`src/rtl/deq_beat_serializer_if.sv`:
```
// rtl/deq_beat_serializer_if.sv - upstream deq/first and downstream enq handshake bundle
// master drives the upstream word and both ready inputs; slave is the serializer.
interface deq_beat_serializer_if #(
    parameter int WIDTH = 128,
    parameter int BEAT  = 32
);
    logic [WIDTH-1:0] in_first;
    logic             in_first_rdy;
    logic             in_deq_rdy;
    logic             in_deq_ena;
    logic             out_enq_ena;
    logic [BEAT-1:0]  out_enq_v;
    logic             out_enq_last;
    logic             out_enq_rdy;

    modport master (
        output in_first, in_first_rdy, in_deq_rdy, out_enq_rdy,
        input  in_deq_ena, out_enq_ena, out_enq_v, out_enq_last
    );

    modport slave (
        input  in_first, in_first_rdy, in_deq_rdy, out_enq_rdy,
        output in_deq_ena, out_enq_ena, out_enq_v, out_enq_last
    );
endinterface

```
`src/rtl/deq_beat_serializer.sv`:
```
// rtl/deq_beat_serializer.sv - drains one wide word at a time and emits it as LSB-first beats
// Optional SERIALIZER_BACK2BACK_EN: reload on the last beat for zero-bubble word streaming.
module deq_beat_serializer #(
    parameter int WIDTH = 128,
    parameter int BEAT  = 32,
    parameter int BEATS = 4
) (
    input  logic                   clk_i,
    input  logic                   rst_i,
    deq_beat_serializer_if.slave   ser
);
    localparam int CW = $clog2(BEATS);

    typedef enum logic {IDLE, SEND} state_t;

    state_t           state_q, state_d;
    logic [CW-1:0]    cnt_q, cnt_d;
    logic [WIDTH-1:0] shreg_q, shreg_d;
    logic             deq_ena, enq_ena, cnt_last;

    assign cnt_last = (cnt_q == CW'(BEATS - 1));

    always_ff @(posedge clk_i) begin
        if (rst_i) begin
            state_q <= IDLE;
            cnt_q   <= '0;
            shreg_q <= '0;
        end else begin
            state_q <= state_d;
            cnt_q   <= cnt_d;
            shreg_q <= shreg_d;
        end
    end

    // Handshakes are suppressed while reset is held so nothing is consumed or emitted.
    always_comb begin
        state_d = state_q;
        cnt_d   = cnt_q;
        shreg_d = shreg_q;
        deq_ena = 1'b0;
        enq_ena = 1'b0;
        if (!rst_i) begin
            case (state_q)
                IDLE: begin
                    deq_ena = ser.in_first_rdy & ser.in_deq_rdy;
                    if (deq_ena) begin
                        shreg_d = ser.in_first;
                        cnt_d   = '0;
                        state_d = SEND;
                    end
                end
                SEND: begin
                    enq_ena = ser.out_enq_rdy;
                    if (enq_ena) begin
                        if (cnt_last) begin
                            cnt_d   = '0;
`ifdef SERIALIZER_BACK2BACK_EN
                            deq_ena = ser.in_first_rdy & ser.in_deq_rdy;
                            if (deq_ena) begin
                                shreg_d = ser.in_first;
                            end else begin
                                state_d = IDLE;
                            end
`else
                            state_d = IDLE;
`endif
                        end else begin
                            shreg_d = shreg_q >> BEAT;
                            cnt_d   = cnt_q + CW'(1);
                        end
                    end
                end
                default: state_d = IDLE;
            endcase
        end
    end

    assign ser.in_deq_ena   = deq_ena;
    assign ser.out_enq_ena  = enq_ena;
    assign ser.out_enq_v    = (state_q == SEND && !rst_i) ? shreg_q[BEAT-1:0] : '0;
    assign ser.out_enq_last = (state_q == SEND && !rst_i) ? cnt_last : 1'b0;
endmodule
```
`src/flat_wrapper.sv`:
```
// flat-port wrapper written by rule: the top's interface ports become plain ports
module deq_beat_serializer_flat 
#(
    parameter int WIDTH = 128,
    parameter int BEAT  = 32,
    parameter int BEATS = 4
)
  (clk_i, rst_i, ser_in_first, ser_in_first_rdy, ser_in_deq_rdy, ser_out_enq_rdy, ser_in_deq_ena, ser_out_enq_ena, ser_out_enq_v, ser_out_enq_last);
  deq_beat_serializer_if #(.WIDTH(WIDTH), .BEAT(BEAT)) ser_i ();
  input  logic clk_i;
  input  logic rst_i;
  input wire logic [$bits(ser_i.in_first)-1:0] ser_in_first;
  input wire logic [$bits(ser_i.in_first_rdy)-1:0] ser_in_first_rdy;
  input wire logic [$bits(ser_i.in_deq_rdy)-1:0] ser_in_deq_rdy;
  input wire logic [$bits(ser_i.out_enq_rdy)-1:0] ser_out_enq_rdy;
  output wire logic [$bits(ser_i.in_deq_ena)-1:0] ser_in_deq_ena;
  output wire logic [$bits(ser_i.out_enq_ena)-1:0] ser_out_enq_ena;
  output wire logic [$bits(ser_i.out_enq_v)-1:0] ser_out_enq_v;
  output wire logic [$bits(ser_i.out_enq_last)-1:0] ser_out_enq_last;
  assign ser_i.in_first = ser_in_first;
  assign ser_i.in_first_rdy = ser_in_first_rdy;
  assign ser_i.in_deq_rdy = ser_in_deq_rdy;
  assign ser_i.out_enq_rdy = ser_out_enq_rdy;
  assign ser_in_deq_ena = ser_i.in_deq_ena;
  assign ser_out_enq_ena = ser_i.out_enq_ena;
  assign ser_out_enq_v = ser_i.out_enq_v;
  assign ser_out_enq_last = ser_i.out_enq_last;
  deq_beat_serializer #(.WIDTH(WIDTH), .BEAT(BEAT), .BEATS(BEATS)) u_core (.clk_i(clk_i), .rst_i(rst_i), .ser(ser_i));
endmodule
```
`config.mk`:
```
export PLATFORM = asap7
export DESIGN_NAME = deq_beat_serializer_flat
export DESIGN_NICKNAME = d
export VERILOG_FILES = /design/src/rtl/deq_beat_serializer_if.sv /design/src/rtl/deq_beat_serializer.sv /design/src/flat_wrapper.sv
export SDC_FILE = /design/constraint.sdc
export NUM_CORES = 1
export LEC_CHECK = 0
export BUFFER_PORTS_ARGS = -buffer_cell BUFx3_ASAP7_75t_R
export CORE_AREA = 0.5 0.5 17.8 14.6
export CORNER = WC
export DETAILED_ROUTE_END_ITERATION = 8
export DIE_AREA = 0 0 18.3 15.1
export GPL_TIMING_DRIVEN = 0
export MAX_ROUTING_LAYER = M5
export PLACE_DENSITY = 0.79
export SKIP_CTS_REPAIR_TIMING = 1
export SYNTH_ARGS = -nofsm -noshare
export SYNTH_HDL_FRONTEND = slang
export SYNTH_SLANG_ARGS = --single-unit
```
`constraint.sdc`:
```
# times in ps, capacitances in fF
create_clock -name clk_i -period 840 [get_ports clk_i]
set_input_delay 168 -clock clk_i [delete_from_list [all_inputs] [get_ports clk_i]]
set_output_delay 168 -clock clk_i [all_outputs]
set_load 2 [all_outputs]
```
==> reports/results.ini, run 1 <==
[timing]
setup_viol=0
finalHoldViolCount=0
rsz0062_at_grt=false
slew_headroom_pct=54.51
fin_crit_sh_pct=81.93
min_period_ps=688.2
worst_slew_pin_slew_ps=145.6
max_freq_ghz=1.453
clock_skew_ps=8.310
final.setup.tns_ps=0
slew_violations=0

[place]
dp_hpwl_mm=1.882
globalplace.congestion=0.5878
portBuffers=166

[synthesis]
synth.distinct_cells=18
synth_nets=895
syn-cell-area_sq_um=105.6
yosys_register_bits=131
yosysWarnings=1
seq_area_frac_synth_pct=36.18
avgSynthCellArea_sq_um=0.1386
synth_cells=762

[global_routing]
grt_pass1_vias=7454
grt_pass1_wl_mm=3.714
grt_usage_pct=13.84
globalRouteOverflowTotal=0
grt_max_degree=17

[route]
vias=7973
drcViolationCount=0
drtAntennaViolNets=0
routed_wl_mm=2.398
drt_pre_antenna_iters=4
drt_iter0_drc=161
wire_per_inst_um=2.254
via_per_inst=7.493

[pwr]
clockPowerShare_pct=40.7
power_frac_seq_pct=38.3
powerDensity_nw_per_um2=3430
sw_frac_of_total_pct=25.14
power.share.combinational_pct=21.0
net-switching-power_w=0.0001117
power.internal_w=0.0003313
vdd_drop_max_mv=1.516
p_total_w=0.0004445
leakage_nw=1473

[flow_run]
cap_violations=0

[cts]
cts_buffers=17
cts_tree=done
clock_latency_ps=124
numClockSinks=131
clk_path_buf_depth=2
htree_num_levels=4
clockRootBuffer=BUFx4
clk_pin_slew_ps=24

[final_layout]
n_antenna_cell=0
drive_gt1_share_pct=51.77
n_fill_cell=1225
nets=1080
area_growth_syn_to_layout_pct=22.71

[floorplanning]
dieArea_sq_um=276.3
std_cell_rows=52
start_util_pct=43.66
die_h_um=15.10
die_x_um=18.30
ios=168
core_area_sq_um=241.9

[worst_setup_path]
crit_start=u_core.state_q
end_kind=primary output
crit_path_start_kind=flop
worstPathMaxFanout=10
slowest_stage=DFFHQNx1
r2r-start=u_core.cnt_q[0]
worstSetupPathType=flop to primary output
critPathBufInv=4
critPathMaxStageDelay_ps=107
arrival_ps=520
worstPathCellList=BUFx3 > OR2x2 > BUFx2 > BUFx2 > NOR2x1 > BUFx3
crit_family=buffers and inverters
crit_required_ps=672

[hold_path]
hp-class=primary input to flop
hold_start=ser_in_first[123]

[status]
status=completed

-- per-stage QoR --
| step | cell area [sq um] | setup WS, ps | util (%) | hold WS, ps | cells |
|---|---|---|---|---|---|
| 2_1_floorplan | 105.6 | 312.2 | - | 102.6 | 762 |
| 3_3_place_gp | 123.1 | 253.3 | 50.92 | 104.5 | 1032 |
| 3_5_place_dp | 123.1 | 252.6 | 50.92 | 105.3 | 1032 |
| 4_1_cts | 129.6 | 143.3 | 53.57 | 88.43 | 1064 |
| 5_1_grt | 129.6 | 121.2 | 53.57 | 83.86 | 1064 |
| 6_report | 129.6 | 151.8 | 53.57 | 90.40 | 1064 |
-- power by group through the flow --
stage	Combinational (W)	Clock, W	Sequential [W]
6_report	0.0000934	0.000181	0.000170
3_5_place_dp	0.0000930	0	0.000175
5_1_grt	0.0000978	0.000186	0.000171
3_3_place_gp	0.0000923	0	0.000174
4_1_cts	0.0000934	0.000181	0.000170
2_1_floorplan	0.0000715	0	0.000173
-- cells in the final DEF, fill, tap and decap left out --
master and n:
AND2x2 1, AO21x1 32, AND4x1 32, DFFHQNx1 131, XOR2x2 1, NOR2x1 64, BUFx4f 5, INVx3 4
BUFx24 4, BUFx4 1, INVx5 1, OAI21x1 2, BUFx2 83, INVx1 6, OA211x2 98, AOI211x1 96
NAND3x2 1, BUFx10 19, INVx6 1, OA21x2 101, OR2x2 3, NAND2x1 96, BUFx3 174, AND3x1 4
-- sequential cells by signal, indices dropped and copies added (netlist names) --
register	flops
u_core.shreg_q	128
u_core.cnt_q	2
u_core.state_q	1
-- Yosys cell counts, drive strengths merged --
cell type,number,area [sq um]
OA211,98,11.43
AO21,32,2.799
AND4,32,3.266
DFFHQN,131,38.20
OAI21,2,0.2333
AND3,4,0.3499
INV,6,0.2624
XOR2,1,0.1604
AND2,1,0.08748
NAND3,1,0.2916
OA21,101,10.31
NOR2,64,5.599
OR2,3,0.2624
BUF,94,7.144
AOI211,96,16.80
NAND2,96,8.398
-- area by class of cell --
| type | count | area (sq um) | area share, % |
|---|---|---|---|
| Timing Repair Buffer | 166 | 14.52 | 11.21 |
| Buffer | 94 | 7.144 | 5.514 |
| Multi-Input combinational cell | 531 | 59.98 | 46.29 |
| Clock inverter | 6 | 0.5103 | 0.3938 |
| Tap cell | 104 | 3.033 | 2.341 |
| Inverter | 6 | 0.2624 | 0.2025 |
| Sequential cell | 131 | 38.20 | 29.48 |
| Clock buffer | 26 | 5.919 | 4.568 |
-- final timing paths --
path                                            end  slack [ps]  depth (start not counted)
worst max-delay path              ser_out_enq_v[31]         152                          6
worst min-delay path            u_core.shreg_q[123]          90                          3
worst max register to register   u_core.shreg_q[62]         416                          5
worst min register to register   u_core.shreg_q[34]         102                          2
-- tightest hold or removal path: stages --
cell and delay, ps:
BUFx3 21, AND4x1 22, AO21x1 26
-- kinds of logic (layout without fill, tap and decap cells) --
family | after synthesis | in the layout | synth area share [%]
AO/OA/AOI/OAI | 329 | 329 | 39.37
XOR/XNOR | 1 | 1 | 0.1519
buffers and inverters | 100 | 298 | 7.015
flip-flops | 131 | 131 | 36.18
AND/OR/NAND/NOR | 201 | 201 | 17.29
-- routing by layer --
metal	wire length, um	share of wire (%)	up-vias	track usage, %
M5	75	3.1	0	2.854
M3	1086	45	489	19.76
M7	0	0	-	-
M6	0	0	0	-
M2	1028	43	4222	26.59
M1	-	-	3158	-
M4	207	8.6	104	2.864
Note: power is estimated with default switching activity, not from simulation.
==> inputs of run 2 (changes only) <==
- clock period: 840 -> 660 ps (I/O delays scaled with it)
==> run 2 against run 1 <==
  * Combinational power increased by 27%
  * Highest routed layer unchanged
  * Largest cell class unchanged
  * Wire length increased by 0.58%
  * Non-clock buffer count grew 2
  * Clock-buffer cell count did not move
  * Total power is 27% higher
  * Global-route usage is the same
  * Critical path depth is the same
  * Clock skew hardly changed
  * Cell count rose by 0.19%
  * Worst setup slack worse by 110 ps
==> reports/results.ini, run 2 (synthesized netlist as in run 1, its figures left out) <==
[place]
globalplace.congestion=0.5878  ; unchanged
dp_hpwl_mm=1.882  ; unchanged
portBuffers=166  ; unchanged
dp_worst_setup_slack_ps=134.2  ; -118.4 ps
dp_cells=1032  ; unchanged

[worst_setup_path]
end_kind=primary output
worstSetupPathType=flop to primary output
worstPathMaxFanout=10  ; unchanged
arrival_ps=485  ; -35 ps
crit_path_start_kind=flop
crit_required_ps=528  ; -144 ps

[final_layout]
fin_util_pct=53.65  ; +0.078 points
layout_commonest_cell=BUFx3
largest_reg_flops=128  ; unchanged
largest-register=u_core.shreg_q
nets=1082  ; +0.19%
reg_top3=u_core.shreg_q (128), u_core.cnt_q (2), u_core.state_q (1)
drive_gt1_share_pct=51.87  ; +0.10 points
n_fill_cell=1222  ; -0.24%
area_growth_syn_to_layout_pct=22.89
layout_common_cells=BUFx3 (177), DFFHQNx1 (131), OA21x2 (101)
fin_cells=1066  ; +0.19%
n_antenna_cell=0  ; unchanged

[pwr]
power.internal_w=0.0004219  ; +27%
net-switching-power_w=0.0001422  ; +27%
power_frac_seq_pct=38.3  ; about the same
power.share.combinational_pct=21.0  ; about the same
sw_frac_of_total_pct=25.15  ; about the same
leakage_nw=1477  ; +0.29%
clockPowerShare_pct=40.7  ; about the same
powerDensity_nw_per_um2=4359  ; +27%
vdd_drop_max_mv=1.925  ; +27%

[timing]
rsz0062_at_grt=false
fin_crit_sh_pct=93.50
max_freq_ghz=1.620
min_period_ps=617.1
setup_viol=0  ; unchanged
finalHoldViolCount=0  ; unchanged
worst_slew_pin_slew_ps=148.2  ; +2.624 ps
layout_setup_ws_ps=42.89  ; -108.9 ps
slew_headroom_pct=53.69  ; -0.82 points
clock_skew_ps=8.355  ; +0.04468 ps
slew_violations=0  ; unchanged

[flow_run]
cap_violations=0  ; unchanged

[cts]
clk_pin_slew_ps=24  ; about the same
numClockSinks=131  ; unchanged
clock_latency_ps=125  ; about the same
htree_num_levels=4  ; unchanged
cts_buffers=17  ; unchanged
clk_path_buf_depth=2  ; unchanged
clockRootBuffer=BUFx4
cts_tree=done

[floorplanning]
core_area_sq_um=241.9  ; unchanged
die_h_um=15.10  ; unchanged
start_util_pct=43.66  ; unchanged
dieArea_sq_um=276.3  ; unchanged
std_cell_rows=52  ; unchanged
die_x_um=18.30  ; unchanged
ios=168  ; unchanged

[global_routing]
grt_usage_pct=13.84  ; unchanged
grt_pass1_wl_mm=3.714  ; unchanged
grt_max_degree=17  ; unchanged
globalRouteOverflowTotal=0  ; unchanged
grt_pass1_vias=7454  ; unchanged

[route]
drcViolationCount=0  ; unchanged
wire_per_inst_um=2.263  ; +0.40%
via_per_inst=7.498  ; about the same
routed_wl_mm=2.412  ; +0.58%
drtAntennaViolNets=0  ; unchanged
drt_pre_antenna_iters=4  ; unchanged
drt_iter0_drc=148  ; -8.1%
vias=7993  ; +0.25%

[status]
status=completed

[hold_path]
hp-class=primary input to flop

-- run 2: changes by cell type in the layout (fill, tap and decap cells not counted) --
cell   previous run  this run
BUFx3           174       177
BUFx2            83        82
-- run 2: final timing paths --
kind | from | endpoint | slack, ps | depth (start not counted)
max reg2reg | u_core.cnt_q[0] | u_core.shreg_q[62] | 235 | 5
max | u_core.state_q | ser_out_enq_v[31] | 43 | 6
min reg2reg | u_core.shreg_q[66] | u_core.shreg_q[34] | 103 | 2
min | ser_in_first[119] | u_core.shreg_q[119] | 54 | 3
-- run 2: metrics by stage --
stage | setup TNS (ps) | cell area (sq um) | hold WS [ps] | power, W
2_1_floorplan | 0 | 105.6 | 102.6 | 0.0003109
3_3_place_gp | 0 | 123.1 | 104.5 | 0.0003392
3_5_place_dp | 0 | 123.1 | 105.3 | 0.0003403
4_1_cts | -0.7379 | 129.6 | 52.43 | 0.0005655
5_1_grt | 0 | 129.8 | 47.86 | 0.0005787
6_report | 0 | 129.8 | 54.16 | 0.0005656
-- run 2: power groups by stage --
stage,Clock (W),Sequential [W],Combinational [W]
floorplan,0,0.000220,0.0000908
global placement,0,0.000222,0.000117
detailed placement,0,0.000222,0.000118
CTS,0.000230,0.000216,0.000119
global route,0.000237,0.000217,0.000125
finish,0.000230,0.000216,0.000119
-- run 2: critical path: stages (launching register included) --
cell	delay, ps
DFFHQNx1	94
BUFx3	57
OR2x2	41
BUFx2	48
BUFx3	60
NOR2x1	25
BUFx3	33
-- run 2: cell type report --
class | instances | area, sq um | share of cell area [%]
Clock inverter | 6 | 0.5103 | 0.3933
Buffer | 94 | 7.188 | 5.539
Clock buffer | 26 | 5.919 | 4.562
Tap cell | 104 | 3.033 | 2.337
Timing Repair Buffer | 168 | 14.67 | 11.30
Inverter | 6 | 0.2624 | 0.2022
Sequential cell | 131 | 38.20 | 29.44
Multi-Input combinational cell | 531 | 59.98 | 46.22
-- run 2: metal layers --
metal  routed length, um  up-vias  global-route usage (%)
M7                     0        -                       -
M6                     0        0                       -
M5                    74        0                   2.854
M4                   213       97                   2.864
M3                  1098      479                   19.76
M2                  1025     4255                   26.59
M1                     -     3162                       -
